This run uses the IHP SG13G2 PDK with a modified .lib file. The gates' delay, capacitance and power values were changed, so the results differ from those of the original IHP SG13G2. The other PDK files (.lef, .gds, wire RC) are unchanged.

File: src/rtl/conv_pkg.sv
// Shared convolver constants and the window generator state type.
package conv_pkg;
  localparam int KERNEL_SIZE = 5;
  localparam int NUM_TAPS = KERNEL_SIZE * KERNEL_SIZE;

  typedef enum logic {
    FILL,
    STREAM
  } state_t;
endpackage

File: src/rtl/line_buffer.sv
// Fixed-length delay line that advances only when a pixel is accepted.
module line_buffer #(
  parameter int DEPTH = 23,
  parameter int DATA_WIDTH = 16
) (
  input  logic                  clk,
  input  logic                  reset,
  input  logic                  en,
  input  logic [DATA_WIDTH-1:0] data,
  output logic [DATA_WIDTH-1:0] delayed
);

  generate
    if (DEPTH == 0) begin : g_pass
      assign delayed = data;
    end else begin : g_line
      logic [DATA_WIDTH-1:0] mem [DEPTH];

      always_ff @(posedge clk or posedge reset) begin
        if (reset) begin
          for (int i = 0; i < DEPTH; i++) begin
            mem[i] <= '0;
          end
        end else if (en) begin
          mem[0] <= data;
          for (int i = 1; i < DEPTH; i++) begin
            mem[i] <= mem[i-1];
          end
        end
      end

      assign delayed = mem[DEPTH-1];
    end
  endgenerate

endmodule

File: src/rtl/conv_window_buffer.sv
// Streaming 5x5 sliding-window generator: four line buffers feed a
// 5x5 register window; taps are presented in adder-tree order.
module conv_window_buffer
  import conv_pkg::*;
#(
  parameter int DATA_WIDTH = 16,
  parameter int IMG_WIDTH = 28,
  parameter int IMG_HEIGHT = 28
) (
  input  logic                           clk,
  input  logic                           reset,
  input  logic signed [DATA_WIDTH-1:0]   pixel_in,
  input  logic                           pixel_valid,
  input  logic                           clear,
  output logic [NUM_TAPS*DATA_WIDTH-1:0] window_out,
  output logic                           window_valid,
  output logic                           frame_done
);

  localparam int K = KERNEL_SIZE;
  localparam int CW = $clog2(IMG_WIDTH);
  localparam int RW = $clog2(IMG_HEIGHT);

  logic signed [DATA_WIDTH-1:0] win [K][K];
  logic signed [DATA_WIDTH-1:0] nxt [K][K];
  logic [DATA_WIDTH-1:0] lb_out [K-1];
  logic [NUM_TAPS*DATA_WIDTH-1:0] next_flat;

  logic [CW-1:0] col, col_n, c0;
  logic [RW-1:0] row, row_n, r0;
  state_t state, state_n;
  logic emit, last;

  // Line buffer i carries pixels leaving window row i+1 up to row i.
  generate
    for (genvar g = 0; g < K - 1; g++) begin : g_lb
      line_buffer #(
        .DEPTH(IMG_WIDTH - K),
        .DATA_WIDTH(DATA_WIDTH)
      ) u_lb (
        .clk(clk),
        .reset(reset),
        .en(pixel_valid),
        .data(win[g+1][0]),
        .delayed(lb_out[g])
      );
    end
  endgenerate

  always_comb begin
    next_flat = '0;
    for (int i = 0; i < K; i++) begin
      for (int j = 0; j < K; j++) begin
        if (j < K - 1) begin
          nxt[i][j] = win[i][j+1];
        end else if (i == K - 1) begin
          nxt[i][j] = pixel_in;
        end else begin
          nxt[i][j] = lb_out[i];
        end
        next_flat[(i*K+j)*DATA_WIDTH +: DATA_WIDTH] = nxt[i][j];
      end
    end
  end

  always_comb begin
    r0 = clear ? '0 : row;
    c0 = clear ? '0 : col;
    row_n = r0;
    col_n = c0;
    state_n = clear ? FILL : state;
    if (pixel_valid) begin
      if (c0 == CW'(IMG_WIDTH - 1)) begin
        col_n = '0;
        if (r0 == RW'(IMG_HEIGHT - 1)) begin
          row_n = '0;
          state_n = FILL;
        end else begin
          row_n = r0 + RW'(1);
          if (r0 == RW'(K - 2)) begin
            state_n = STREAM;
          end
        end
      end else begin
        col_n = c0 + CW'(1);
      end
    end
  end

  assign emit = pixel_valid && !clear && (state == STREAM) &&
                (col >= CW'(K - 1));
  assign last = (row == RW'(IMG_HEIGHT - 1)) &&
                (col == CW'(IMG_WIDTH - 1));

  always_ff @(posedge clk or posedge reset) begin
    if (reset) begin
      state <= FILL;
      row <= '0;
      col <= '0;
    end else begin
      state <= state_n;
      row <= row_n;
      col <= col_n;
    end
  end

  always_ff @(posedge clk or posedge reset) begin
    if (reset) begin
      for (int i = 0; i < K; i++) begin
        for (int j = 0; j < K; j++) begin
          win[i][j] <= '0;
        end
      end
    end else if (pixel_valid) begin
      for (int i = 0; i < K; i++) begin
        for (int j = 0; j < K; j++) begin
          win[i][j] <= nxt[i][j];
        end
      end
    end
  end

  always_ff @(posedge clk or posedge reset) begin
    if (reset) begin
      window_out <= '0;
      window_valid <= 1'b0;
      frame_done <= 1'b0;
    end else begin
      window_valid <= emit;
      frame_done <= emit && last;
      if (emit) begin
        window_out <= next_flat;
      end
    end
  end

endmodule

File: config.mk
export PLATFORM = ihp-sg13g2
export DESIGN_NAME = conv_window_buffer
export DESIGN_NICKNAME = d
export VERILOG_FILES = /design/src/rtl/conv_pkg.sv /design/src/rtl/line_buffer.sv /design/src/rtl/conv_window_buffer.sv
export SDC_FILE = /design/constraint.sdc
export NUM_CORES = 2
export LEC_CHECK = 0
export BUFFER_PORTS_ARGS = -buffer_cell sg13g2_buf_2
export CORE_MARGIN = 24
export CORE_UTILIZATION = 40
export CTS_CLUSTER_SIZE = 4
export DETAILED_ROUTE_END_ITERATION = 8
export LIB_FILES = /design/modified/sg13g2_stdcell_typ_1p20V_25C.lib
export PLACE_DENSITY = 0.73
export SLEW_MARGIN = 20
export SYNTH_ARGS = -nofsm -noshare
export SYNTH_HDL_FRONTEND = slang
export SYNTH_HIERARCHICAL = 1
export SYNTH_SLANG_ARGS = --single-unit
File: constraint.sdc
create_clock -name clk -period 10.3 [get_ports clk]
set_input_delay 0.515 -clock clk [delete_from_list [all_inputs] [get_ports clk]]
set_output_delay 0.515 -clock clk [all_outputs]
set_load 0.005 [all_outputs]
File: ihp-sg13g2_excerpts/config.mk
# From ihp-sg13g2/config.mk (excerpt)
# The design's config.mk overrides what is set with ?=.
export DONT_USE_CELLS += \
sg13g2_lgcp_1 \
sg13g2_sighold \
sg13g2_slgcp_1 \
sg13g2_dfrbp_2
export CORE_MARGIN ?= 17.5
export PLACE_DENSITY ?= 0.65
export MIN_ROUTING_LAYER    ?= Metal2
export MAX_ROUTING_LAYER    ?= Metal5
File: ihp-sg13g2_excerpts/tech.lef
# From ihp-sg13g2/lef/sg13g2_tech.lef (excerpt)
LAYER Metal2
  TYPE ROUTING ;
  DIRECTION VERTICAL ;
  PITCH 0.48 ;
  WIDTH 0.20 ;
END Metal2
LAYER Metal3
  TYPE ROUTING ;
  DIRECTION HORIZONTAL ;
  PITCH 0.42 ;
  WIDTH 0.20 ;
END Metal3
LAYER Metal4
  TYPE ROUTING ;
  DIRECTION VERTICAL ;
  PITCH 0.48 ;
  WIDTH 0.20 ;
END Metal4
LAYER Metal5
  TYPE ROUTING ;
  DIRECTION HORIZONTAL ;
  PITCH 0.42 ;
  WIDTH 0.20 ;
END Metal5
# From ihp-sg13g2/lef/sg13g2_stdcell.lef (excerpt)
SITE CoreSite
  CLASS CORE ;
  SIZE 0.48 BY 3.78 ;
END CoreSite
File: ihp-sg13g2_excerpts/setRC.tcl
# From ihp-sg13g2/setRC.tcl (excerpt)
# kohm/um and pF/um, for estimates until the routed wires are extracted.
set_layer_rc -layer Metal2 -resistance 2.53519E-03 -capacitance 1.69121E-04
set_layer_rc -layer Metal3 -resistance 1.54329E-03 -capacitance 1.82832E-04
set_layer_rc -layer Metal4 -resistance 6.31424E-04 -capacitance 1.66454E-04
set_layer_rc -layer Metal5 -resistance 6.84051E-04 -capacitance 8.57431E-05
set_wire_rc -signal -resistance 2.07259E-03 -capacitance 1.73072E-04
set_wire_rc -clock -resistance 2.48603E-03 -capacitance 1.44812E-04
File: ihp-sg13g2_excerpts/modified/cells.lib
/* Modified .lib (not the original IHP SG13G2 values) */
/* Excerpt of the modified library that the flow read. Cells: for some kinds of gate, the type with
   the most instances after synthesis. It also covers part of the worst setup path after synthesis.
   Delay tables are given for some arcs of that path, cut to the rows and columns near its slews and
   loads. Where several tables fit an arc's edges, the slowest sets its delay; tables that set no
   delay on this path are left out. Further tables are examples, with their first few index points
   only. Everything else is left out. */
/* /design/modified/sg13g2_stdcell_typ_1p20V_25C.lib (modified) */
library (sg13g2_stdcell_typ_1p20V_25C) {
  delay_model : table_lookup;
  capacitive_load_unit (1,pf);
  leakage_power_unit : "1pW";
  time_unit : "1ns";
  voltage_unit : "1V";
  nom_voltage : 1.2;
  power_lut_template (POWER_7x7ds1) {
    variable_1 : input_transition_time;
    variable_2 : total_output_net_capacitance;
  }
  lu_table_template (TIMING_DELAY_7x7ds1) {
    variable_1 : input_net_transition;
    variable_2 : total_output_net_capacitance;
  }
  power_lut_template (passive_POWER_7x1ds1) {
    variable_1 : input_transition_time;
  }
  cell (sg13g2_a21oi_1) {
    area : 9.072;
    cell_leakage_power : 58.3833;
    pin (Y) {
      direction : "output";
      function : "!((A1*A2)+B1)";
      timing () {
        related_pin : "A1";
        timing_sense : negative_unate;
        timing_type : combinational;
        cell_rise (TIMING_DELAY_7x7ds1) {
          index_1 ("0.0186, 0.0966, 0.174");
          index_2 ("0.001, 0.0234");
          values ( \
            "0.0328371, 0.125092", \
            "0.0508535, 0.147813", \
            "0.0607156, 0.166916" \
          );
        }
      }
    }
    pin (A1) {
      direction : "input";
      capacitance : 0.00244128;
    }
    pin (A2) {
      direction : "input";
      capacitance : 0.00247009;
    }
    pin (B1) {
      direction : "input";
      capacitance : 0.00233141;
    }
  }
  cell (sg13g2_and2_1) {
    area : 9.072;
    cell_leakage_power : 74.3094;
    pin (X) {
      direction : "output";
      function : "(A*B)";
      timing () {
        related_pin : "A";
        timing_sense : positive_unate;
        timing_type : combinational;
        cell_rise (TIMING_DELAY_7x7ds1) {
          index_1 ("0.0186, 0.0966");
          index_2 ("0.001, 0.0234");
          values ( \
            "0.0444193, 0.0905049", \
            "0.0659864, 0.112724" \
          );
        }
      }
    }
    pin (A) {
      direction : "input";
      capacitance : 0.00180522;
    }
    pin (B) {
      direction : "input";
      capacitance : 0.00180065;
    }
  }
  cell (sg13g2_buf_16) {
    area : 45.36;
    cell_leakage_power : 900.504;
    pin (X) {
      direction : "output";
      function : "A";
      internal_power () {
        related_pin : "A";
        rise_power (POWER_7x7ds1) {
          index_1 ("0.0186, 0.0966, 0.174");
          index_2 ("0.001, 0.3744");
          values ( \
            "0.0424835, 0.0472771", \
            "0.0418155, 0.0451427", \
            "0.042496, 0.0444135" \
          );
        }
      }
    }
    pin (A) {
      direction : "input";
      capacitance : 0.0134694;
    }
  }
  cell (sg13g2_buf_2) {
    area : 9.072;
    pin (X) {
      direction : "output";
      function : "A";
      timing () {
        related_pin : "A";
        timing_sense : positive_unate;
        timing_type : combinational;
        cell_fall (TIMING_DELAY_7x7ds1) {
          index_1 ("0.0186, 0.0966");
          index_2 ("0.001, 0.0468");
          values ( \
            "0.039681, 0.0796692", \
            "0.0632637, 0.104097" \
          );
        }
      }
    }
    pin (A) {
      direction : "input";
      capacitance : 0.00206922;
    }
  }
  cell (sg13g2_buf_4) {
    area : 14.5152;
    pin (X) {
      direction : "output";
      function : "A";
      timing () {
        related_pin : "A";
        timing_sense : positive_unate;
        timing_type : combinational;
        cell_rise (TIMING_DELAY_7x7ds1) {
          index_1 ("0.0186, 0.0966");
          index_2 ("0.001, 0.0936");
          values ( \
            "0.0460608, 0.0952068", \
            "0.0731653, 0.12308" \
          );
        }
        cell_fall (TIMING_DELAY_7x7ds1) {
          index_1 ("0.0186, 0.0966, 0.174");
          index_2 ("0.001, 0.0936");
          values ( \
            "0.040589, 0.0823199", \
            "0.0648993, 0.107286", \
            "0.0809413, 0.124684" \
          );
        }
      }
    }
    pin (A) {
      direction : "input";
      capacitance : 0.0029247;
    }
  }
  cell (sg13g2_buf_8) {
    area : 23.5872;
    pin (X) {
      direction : "output";
      function : "A";
      timing () {
        related_pin : "A";
        timing_sense : positive_unate;
        timing_type : combinational;
        cell_rise (TIMING_DELAY_7x7ds1) {
          index_1 ("0.0186, 0.0966");
          index_2 ("0.001, 0.1872");
          values ( \
            "0.0363158, 0.0836622", \
            "0.060891, 0.109002" \
          );
        }
      }
    }
    pin (A) {
      direction : "input";
      capacitance : 0.00676697;
    }
  }
  cell (sg13g2_dfrbpq_1) {
    area : 48.9888;
    cell_leakage_power : 403.308;
    pin (Q) {
      direction : "output";
      function : "IQ";
      timing () {
        related_pin : "CLK";
        timing_sense : non_unate;
        timing_type : rising_edge;
        cell_rise (TIMING_DELAY_7x7ds1) {
          index_1 ("0.0186, 0.0966, 0.174");
          index_2 ("0.001, 0.0234, 0.039");
          values ( \
            "0.153186, 0.217125, 0.259575", \
            "0.190005, 0.254508, 0.297071", \
            "0.215161, 0.279545, 0.322098" \
          );
        }
      }
    }
    pin (CLK) {
      direction : "input";
      capacitance : 0.00207726;
      internal_power () {
        rise_power (passive_POWER_7x1ds1) {
          index_1 ("0.0186, 0.0966, 0.174");
          values ( \
            "0.0102735, 0.00991427, 0.00993882" \
          );
        }
      }
    }
    pin (D) {
      direction : "input";
      capacitance : 0.00106471;
    }
    pin (RESET_B) {
      direction : "input";
      capacitance : 0.00381499;
    }
    ff (IQ,IQN) {
      clear : "RESET_B'";
      clocked_on : "CLK";
      next_state : "D";
    }
  }
  cell (sg13g2_inv_1) {
    area : 5.4432;
    cell_leakage_power : 32.1316;
    pin (Y) {
      direction : "output";
      function : "!(A)";
    }
    pin (A) {
      direction : "input";
      capacitance : 0.00286745;
    }
  }
  cell (sg13g2_inv_2) {
    area : 7.2576;
    pin (Y) {
      direction : "output";
      function : "!(A)";
      timing () {
        related_pin : "A";
        timing_sense : negative_unate;
        timing_type : combinational;
        cell_rise (TIMING_DELAY_7x7ds1) {
          index_1 ("0.0186, 0.0966");
          index_2 ("0.001, 0.0468");
          values ( \
            "0.0173453, 0.081773", \
            "0.0326536, 0.122915" \
          );
        }
      }
    }
    pin (A) {
      direction : "input";
      capacitance : 0.00567488;
    }
  }
  cell (sg13g2_mux2_1) {
    area : 18.144;
    cell_leakage_power : 137.95;
    pin (X) {
      direction : "output";
      function : "(!S*A0)+(S*A1)";
      timing () {
        related_pin : "S";
        timing_sense : negative_unate;
        timing_type : combinational;
        when : "(A0 * !A1)";
        cell_fall (TIMING_DELAY_7x7ds1) {
          index_1 ("0.0186, 0.0966");
          index_2 ("0.001, 0.0234, 0.039");
          values ( \
            "0.130291, 0.192403, 0.226362", \
            "0.161672, 0.223717, 0.257791" \
          );
        }
      }
      internal_power () {
        related_pin : "S";
        rise_power (POWER_7x7ds1) {
          index_1 ("0.0186, 0.0966, 0.174");
          index_2 ("0.001, 0.0234, 0.039");
          values ( \
            "0.00544606, 0.00567442, 0.00569092", \
            "0.00539126, 0.00560804, 0.00564308", \
            "0.00537254, 0.00554684, 0.0055838" \
          );
        }
      }
    }
    pin (A0) {
      direction : "input";
      capacitance : 0.00225225;
    }
    pin (A1) {
      direction : "input";
      capacitance : 0.00233653;
    }
    pin (S) {
      direction : "input";
      capacitance : 0.00409075;
    }
  }
  cell (sg13g2_nand2_1) {
    area : 7.2576;
    cell_leakage_power : 61.7467;
    pin (Y) {
      direction : "output";
      function : "!(A*B)";
    }
    pin (A) {
      direction : "input";
      capacitance : 0.00239532;
    }
    pin (B) {
      direction : "input";
      capacitance : 0.00247184;
    }
  }
  cell (sg13g2_nand4_1) {
    area : 10.8864;
    pin (Y) {
      direction : "output";
      function : "!(A*B*C*D)";
      timing () {
        related_pin : "B";
        timing_sense : negative_unate;
        timing_type : combinational;
        cell_fall (TIMING_DELAY_7x7ds1) {
          index_1 ("0.0186, 0.0966");
          index_2 ("0.001, 0.0234");
          values ( \
            "0.0455828, 0.159487", \
            "0.0621469, 0.179984" \
          );
        }
      }
    }
    pin (A) {
      direction : "input";
      capacitance : 0.00238295;
    }
    pin (B) {
      direction : "input";
      capacitance : 0.00249858;
    }
    pin (C) {
      direction : "input";
      capacitance : 0.00251413;
    }
    pin (D) {
      direction : "input";
      capacitance : 0.00248945;
    }
  }
  cell (sg13g2_nor3_1) {
    area : 9.072;
    cell_leakage_power : 85.5757;
    pin (Y) {
      direction : "output";
      function : "!(A+B+C)";
      timing () {
        related_pin : "A";
        timing_sense : negative_unate;
        timing_type : combinational;
        cell_rise (TIMING_DELAY_7x7ds1) {
          index_1 ("0.0186, 0.0966, 0.174");
          index_2 ("0.001, 0.0234, 0.039");
          values ( \
            "0.0859786, 0.308674, 0.461599", \
            "0.114621, 0.339342, 0.492746", \
            "0.132016, 0.363645, 0.517289" \
          );
        }
      }
    }
    pin (A) {
      direction : "input";
      capacitance : 0.00316153;
    }
    pin (B) {
      direction : "input";
      capacitance : 0.00317337;
    }
    pin (C) {
      direction : "input";
      capacitance : 0.0030437;
    }
  }
  cell (sg13g2_o21ai_1) {
    area : 9.072;
    cell_leakage_power : 69.652;
    pin (Y) {
      direction : "output";
      function : "!((A1+A2)*B1)";
      timing () {
        related_pin : "A1";
        timing_sense : negative_unate;
        timing_type : combinational;
        cell_rise (TIMING_DELAY_7x7ds1) {
          index_1 ("0.0186, 0.0966, 0.174");
          index_2 ("0.001, 0.0234");
          values ( \
            "0.0695152, 0.232572", \
            "0.0991622, 0.266273", \
            "0.118439, 0.295116" \
          );
        }
      }
    }
    pin (A1) {
      direction : "input";
      capacitance : 0.00293325;
    }
    pin (A2) {
      direction : "input";
      capacitance : 0.00290632;
    }
    pin (B1) {
      direction : "input";
      capacitance : 0.00279238;
    }
  }
  cell (sg13g2_or3_1) {
    area : 12.7008;
    cell_leakage_power : 125.581;
    pin (X) {
      direction : "output";
      function : "(A+B+C)";
      timing () {
        related_pin : "A";
        timing_sense : positive_unate;
        timing_type : combinational;
        cell_rise (TIMING_DELAY_7x7ds1) {
          index_1 ("0.0186, 0.0966");
          index_2 ("0.001, 0.0234, 0.039");
          values ( \
            "0.0477717, 0.0978258, 0.130171", \
            "0.0780271, 0.128373, 0.160689" \
          );
        }
      }
    }
    pin (A) {
      direction : "input";
      capacitance : 0.00238669;
    }
    pin (B) {
      direction : "input";
      capacitance : 0.00232542;
    }
    pin (C) {
      direction : "input";
      capacitance : 0.00221083;
    }
  }
  cell (sg13g2_xnor2_1) {
    area : 14.5152;
    cell_leakage_power : 183.081;
    pin (Y) {
      direction : "output";
      function : "!(A^B)";
      timing () {
        related_pin : "A";
        timing_sense : non_unate;
        timing_type : combinational;
        cell_rise (TIMING_DELAY_7x7ds1) {
          index_1 ("0.0186, 0.0966, 0.174");
          index_2 ("0.001, 0.0234");
          values ( \
            "0.0359014, 0.123034", \
            "0.0540789, 0.144265", \
            "0.0653712, 0.162602" \
          );
        }
      }
    }
    pin (A) {
      direction : "input";
      capacitance : 0.00455365;
    }
    pin (B) {
      direction : "input";
      capacitance : 0.00412153;
    }
  }
}
(results with the modified .lib)
Yosys cells after proc, flatten, opt, wreduce, memory -nomap -nowiden
Cells that the tools add are included.
{"block": "op_classes", "addsub": 2, "n_mul": 0, "div_mod_pow": 0, "order_cmp": 1, "n_eq_ne": 5, "n_shift": 0, "mux": 12, "bitwise_logic": 0, "reduce_logical": 6}
{"operator": "$mux 5", "count": 7}
{"operator": "$eq 5x5->1 const B", "count": 4}
{"operator": "$add 5x1->5 const B", "count": 2}
{"operator": "$eq 5x2->1 const B", "count": 1}
{"operator": "$ge 5x3->1 const B", "count": 1}
{"operator": "$logic_and 1x1->1", "count": 5}
{"operator": "$mux 1", "count": 5}
{"operator": "$logic_not 1->1", "count": 1}
{"block": "totals", "regBits": 2269, "latchBits": 0, "mem_bits_rw": 0, "rom_bits": 0, "input_bits": 20, "output_inout_bits": 402, "elab_cells": 148, "mem_count": 0}

Depth between registers and ports, before layout
{"block": "depth", "depth_word": 6, "mapped_depth": 8, "ltp_nobuf": 4}

Hierarchy
Netlist, hierarchy kept.
{"mod": "line_buffer", "instances": 4, "cells_each": 795, "area_each_um2": 26688.0}
{"mod": "conv_window_buffer", "instances": 1, "cells_each": 1738, "area_each_um2": 55324.7}

Least setup slack after synthesis
Ideal clock, no wire load.
{"block": "synth_path", "path_type": "in2reg", "from": "input port clear", "to": "register window_out[328]", "arrival_ns": 0.991, "required_time_ns": 10.182, "setup_slack_ns": 9.191, "cell_stages": 8, "n_path_buf": 4, "path_cell_list": "buf_4 -> inv_2 -> nand4_1 -> buf_2 -> inv_2 -> buf_4 -> buf_8 -> mux2_1"}
{"block": "synth_via", "elab_chain_len": 4}
{"element": "from (decl)", "line_no": "conv_window_buffer.sv:14", "text": "input logic clear,"}
{"element": "$logic_not 1->1", "line_no": "conv_window_buffer.sv:90", "text": "assign emit = pixel_valid && !clear && (state == STREAM) &&"}
{"element": "$logic_and 1x1->1 (3 in series)", "line_no": "conv_window_buffer.sv:90"}
{"element": "to (signal assigned)", "line_no": "conv_window_buffer.sv:132", "text": "window_out <= next_flat;"}
{"element": "to (decl)", "line_no": "conv_window_buffer.sv:15", "text": "output logic [NUM_TAPS*DATA_WIDTH-1:0] window_out,"}
Every way passes these cells.
A chain may end at the register's enable or synchronous reset.

Final worst setup path
{"block": "layout_path", "from": "input port pixel_valid", "to": "register g_lb[0].u_lb/g_line.mem[135] (netlist name)"}
{"element": "from (decl)", "line_no": "conv_window_buffer.sv:13", "text": "input logic pixel_valid,"}
{"element": "to (signal, indexed assignment)", "line_no": "line_buffer.sv:27", "text": "mem[i] <= mem[i-1];"}
{"element": "to (decl)", "line_no": "line_buffer.sv:17", "text": "logic [DATA_WIDTH-1:0] mem [DEPTH];"}
No word-level cell between the ends.

Cells and area after synthesis, for the excerpt's cell types
{"cell_type": "dfrbpq_1", "count": 2269, "area_um2": 111155.6}
{"cell_type": "mux2_1", "count": 2257, "area_um2": 40951.0}
{"cell_type": "buf_16", "count": 161, "area_um2": 7303.0}
{"cell_type": "buf_8", "count": 43, "area_um2": 1014.2}
{"cell_type": "buf_4", "count": 16, "area_um2": 232.2}
{"cell_type": "buf_2", "count": 13, "area_um2": 117.9}
{"cell_type": "inv_1", "count": 7, "area_um2": 38.1}
{"cell_type": "nand2_1", "count": 6, "area_um2": 43.5}
{"cell_type": "nand4_1", "count": 4, "area_um2": 43.5}
{"cell_type": "nor3_1", "count": 4, "area_um2": 36.3}
{"cell_type": "xnor2_1", "count": 3, "area_um2": 43.5}
{"cell_type": "a21oi_1", "count": 3, "area_um2": 27.2}
{"cell_type": "and2_1", "count": 2, "area_um2": 18.1}
{"cell_type": "inv_2", "count": 2, "area_um2": 14.5}
{"cell_type": "or3_1", "count": 1, "area_um2": 12.7}
{"cell_type": "o21ai_1", "count": 1, "area_um2": 9.1}
{"cell_type": "types not in the excerpt (14)", "count": 126, "area_um2": 1016.1}
{"cell_type": "total", "count": 4918, "area_um2": 162076.7}

Worst setup path after synthesis, arc by arc
Ideal clock, no wire load.
{"block": "synth_path_start", "path_type": "in2reg", "input_arrival_ns": 0.5150}
{"cell_type": "buf_4", "pins": "A to X", "edges": "fall to fall", "input_transition_ns": 0.0000, "output_load_pF": 0.0328, "cell_delay_ns": 0.0491, "out_arrival_ns": 0.5641}
{"cell_type": "inv_2", "pins": "A to Y", "edges": "fall to rise", "input_transition_ns": 0.0254, "output_load_pF": 0.0110, "cell_delay_ns": 0.0333, "out_arrival_ns": 0.5974}
{"cell_type": "nand4_1", "pins": "B to Y", "edges": "rise to fall", "input_transition_ns": 0.0300, "output_load_pF": 0.0020, "cell_delay_ns": 0.0533, "out_arrival_ns": 0.6507}
{"cell_type": "buf_2", "pins": "A to X", "edges": "fall to fall", "input_transition_ns": 0.0403, "output_load_pF": 0.0104, "cell_delay_ns": 0.0545, "out_arrival_ns": 0.7052}
{"cell_type": "inv_2", "pins": "A to Y", "edges": "fall to rise", "input_transition_ns": 0.0195, "output_load_pF": 0.0073, "cell_delay_ns": 0.0264, "out_arrival_ns": 0.7316}
{"cell_type": "buf_4", "pins": "A to X", "edges": "rise to rise", "input_transition_ns": 0.0218, "output_load_pF": 0.0495, "cell_delay_ns": 0.0730, "out_arrival_ns": 0.8045}
{"cell_type": "buf_8", "pins": "A to X", "edges": "rise to rise", "input_transition_ns": 0.0424, "output_load_pF": 0.0413, "cell_delay_ns": 0.0541, "out_arrival_ns": 0.8586}
{"cell_type": "mux2_1", "pins": "S to X", "edges": "rise to fall", "input_transition_ns": 0.0226, "output_load_pF": 0.0011, "cell_delay_ns": 0.1321, "out_arrival_ns": 0.9907}
{"block": "synth_path_end", "arrival_ns": 0.9907, "required_time_ns": 10.1817, "setup_slack_ns": 9.1910}

(results with the modified .lib)
==> results.yml <==
run_status:
  status: "finished, violations left"
  violations: "fanout limit"
yosys:
  synth_top_area_share_pct: 68.6
  synth_seq_area_share_pct: 68.6
  yosysMostFrequentCell: "dfrbpq_1"
  synthCells: 4918
  synth_area_leaders: "dfrbpq_1 69%, mux2_1 25%, buf_16 4.5%"
  synthFlopType: "dfrbpq_1"
  yosysTopAreaCell: "dfrbpq_1"
  ys_ff_latch: 2269
  syn_area_um2: 162000
  synth.avg_cell_area_um2: 33.0
  syn-num-nets: 4938
  synth.distinct_cells: 30
  yosysWarnings: 7
  synthTopCellsByCount: "2,269 x dfrbpq_1, 2,257 x mux2_1, 161 x buf_16"
critical_path:
  cp-start-kind: "input port"
  crit_fanout: 8
  slowest_delay_ps: 170
  critPathMostFrequentCell: "buf_1"
  slowest_stage: "mux2_1"
  cp-end-kind: "flop"
  r2r-end: "window_out[55]$_DFFE_PP0P_"
  path_buf_inv: 14
  cp-endpoint: "g_lb[0].u_lb/g_line.mem[135]$_DFFE_PP0P_"
  r2r_start: "col[2]$_DFF_PP0_"
  worstPathArrival_ps: 2340
  critical_path_class: "in2reg"
  cp.depth: 15
  crit_family: "buffers and inverters"
  critPathLaunch: "pixel_valid"
  required_ps: 10450
  path_cells: "buf_2 -> buf_1 -> buf_1 -> buf_1 -> buf_1 -> buf_1 -> buf_1 -> buf_1 -> buf_1 -> buf_1 -> buf_1 -> buf_1 -> buf_1 -> buf_1 -> mux2_1"
  worst-r2r-cell-count: 11
  rrSetupSlack_ps: 8540
global_routing:
  grt_max_degree: 17
  grt_remaining_overflow: 0
  grt_pass1_vias: 49904
  grt_pass1_wl_um: 379000
  grt_usage_pct: 6.62
  antenna_found_initial: 0
timing:
  finalSetupViolations: 0
  hold_viol_final: 0
  relSlewSlack_pct: 89.6
  rsz0062_at_grt: "no"
  fmax_mhz: 457
  fin_skew_ps: 19.2
  drv_fanout: 1
  tightest_slew_ps: 262
  layout_min_cycle_time_ps: 2190
  post-route-period-util_pct: 21.2
  final.setup.worst_slack_ps: 8110
  slew_viol_final: 0
  hold_ws_ps: 277
  finalSetupTns_ps: 0
drt:
  first_pass_iters: 5
  drt_wl_total_um: 246000
  viasPerCell: 6.64
  metal2_length_um: 137000
  vias: 43549
  top_layer: "Metal5"
  wl_per_cell_um: 37.5
  drt_first_iter_violations: 1713
  drc: 0
  wl_metal4_um: 2410
  postRouteAntennaNets: 0
  wl_metal3_um: 106000
floorplanning:
  core_area_um2: 402000
  num_rows: 167
  die_x_um: 685
  start_util_pct: 40.3
  io_pins: 422
  die_area_um2: 469000
  fp.dieH_um: 685
  tap_cells: 0
clock_tree:
  postCtsSetupBuffers: 0
  cts_tree: "done"
  ctsHoldBuffers: 0
  path_clk_slew_ps: 10
  postCtsResizedCells: 0
  clk_path_buf_depth: 4
  cts-root-buf: "buf_16"
  htree_num_levels: 7
  cts_inserted_buffers: 713
  clk_latency_ps: 280
  clock-sinks: 2269
min_path:
  hp-start: "row[4]$_DFF_PP0_"
  hp-class: "reg2reg"
finish:
  area_delta_synth_final_pct: 22.0
  fillers: 19264
  final_nets: 6505
  drive_gt1_share_pct: 18.5
  finalInstanceArea_um2: 198000
  diodes: 0
placed_design:
  dp_hpwl_um: 168000
  io_buffers: 421
  gp_congestion: 0.534
  dp_slack_ps: 7820
  place_area_um2: 162000
pwr:
  ir_drop_v: 0.00263
  pwr_density_cell_nw_per_um2: 114
  p_leak_nw: 14000
flow_run:
  drv_cap: 0
## worst reg2reg max path, stage delays in order, from the launching register on
cell and delay [ps]:
dfrbpq_1 200, or3_1 120, nand4_1 40, buf_1 140, buf_1 200, buf_1 140, buf_1 140, buf_1 130
buf_1 140, buf_1 130, buf_1 110, mux2_1 160
## cells by family (layout without fill, tap and decap cells)
group | Yosys count | in the layout | share of synthesized area [%]
compound gates | 8 | 8 | 0.0560
buf+inv | 344 | 1983 | 5.84
simple gates | 35 | 35 | 0.214
flops | 2269 | 2269 | 68.6
mux | 2257 | 2257 | 25.3
xor+xnor | 5 | 5 | 0.0448
## flip-flops by register name, indices dropped and copies added (netlist names)
| signal | cells |
|---|---|
| next_flat | 320 |
| g_lb.u_lb/g_line.mem | 1408 |
| frame_done | 1 |
| g_lb.u_lb/delayed | 64 |
| col | 5 |
| state | 1 |
| row | 5 |
| win | 64 |
| window_valid | 1 |
| window_out | 400 |
## layout make-up
| class | instances | area (um2) | area share [%] |
|---|---|---|---|
| multi-input combinational | 2305 | 41500 | 21.0 |
| inverter | 9 | 54.4 | 0.0275 |
| clock buffer | 786 | 35600 | 18.0 |
| timing repair buffer | 1187 | 9380 | 4.74 |
| sequential | 2269 | 111000 | 56.2 |
| clock inverter | 1 | 7.26 | 0.00367 |
## per-stage QoR
stage	total power, mW	util (%)	cells
finish	22.5	49.2	6557
global route	23.1	49.2	6557
CTS	22.6	49.2	6557
detailed placement	13.0	40.3	5770
global placement	13.0	40.3	5770
floorplan	13.0	-	4918
## report_power, final
| part | internal (mW) | total [mW] | switching, mW |
|---|---|---|---|
| registers | 12.1 | 12.4 | 0.302 |
| logic | 0.313 | 0.586 | 0.272 |
| clock network | 6.41 | 9.52 | 3.10 |
## worst min-delay path by stage
stage / endpoint / cells after the start
4_1_cts: g_lb[0].u_lb/g_line.mem[202]$_DFFE_PP0P_ / 1
3_5_place_dp: row[4]$_DFF_PP0_ / 2
6_report: row[4]$_DFF_PP0_ / 2
2_1_floorplan: state$_DFF_PP0_ / 3
3_3_place_gp: row[4]$_DFF_PP0_ / 2
5_1_grt: g_lb[0].u_lb/g_line.mem[202]$_DFFE_PP0P_ / 1
## per-layer routing
layer,global-route usage (%),vias up
Metal1,-,22696
Metal4,0.0719,2
Metal2,16.5,20619
Metal5,0,-
Metal3,10.4,232
## placed cells by master, fill, tap and decap left out, drive strengths merged
cell type / n
a21oi: 5
nand2: 7
or3: 1
nand3: 2
dfrbpq: 2269
and2: 2
a21o: 2
xor2: 2
nor3: 4
xnor2: 3
nor4: 3
mux2: 2257
and4: 1
nand4: 4
nor2: 4
nand3b: 2
o21ai: 1
nand2b: 4
or2: 1
inv: 10
buf: 1973
No activity file was read; power rests on OpenSTA's default activity.
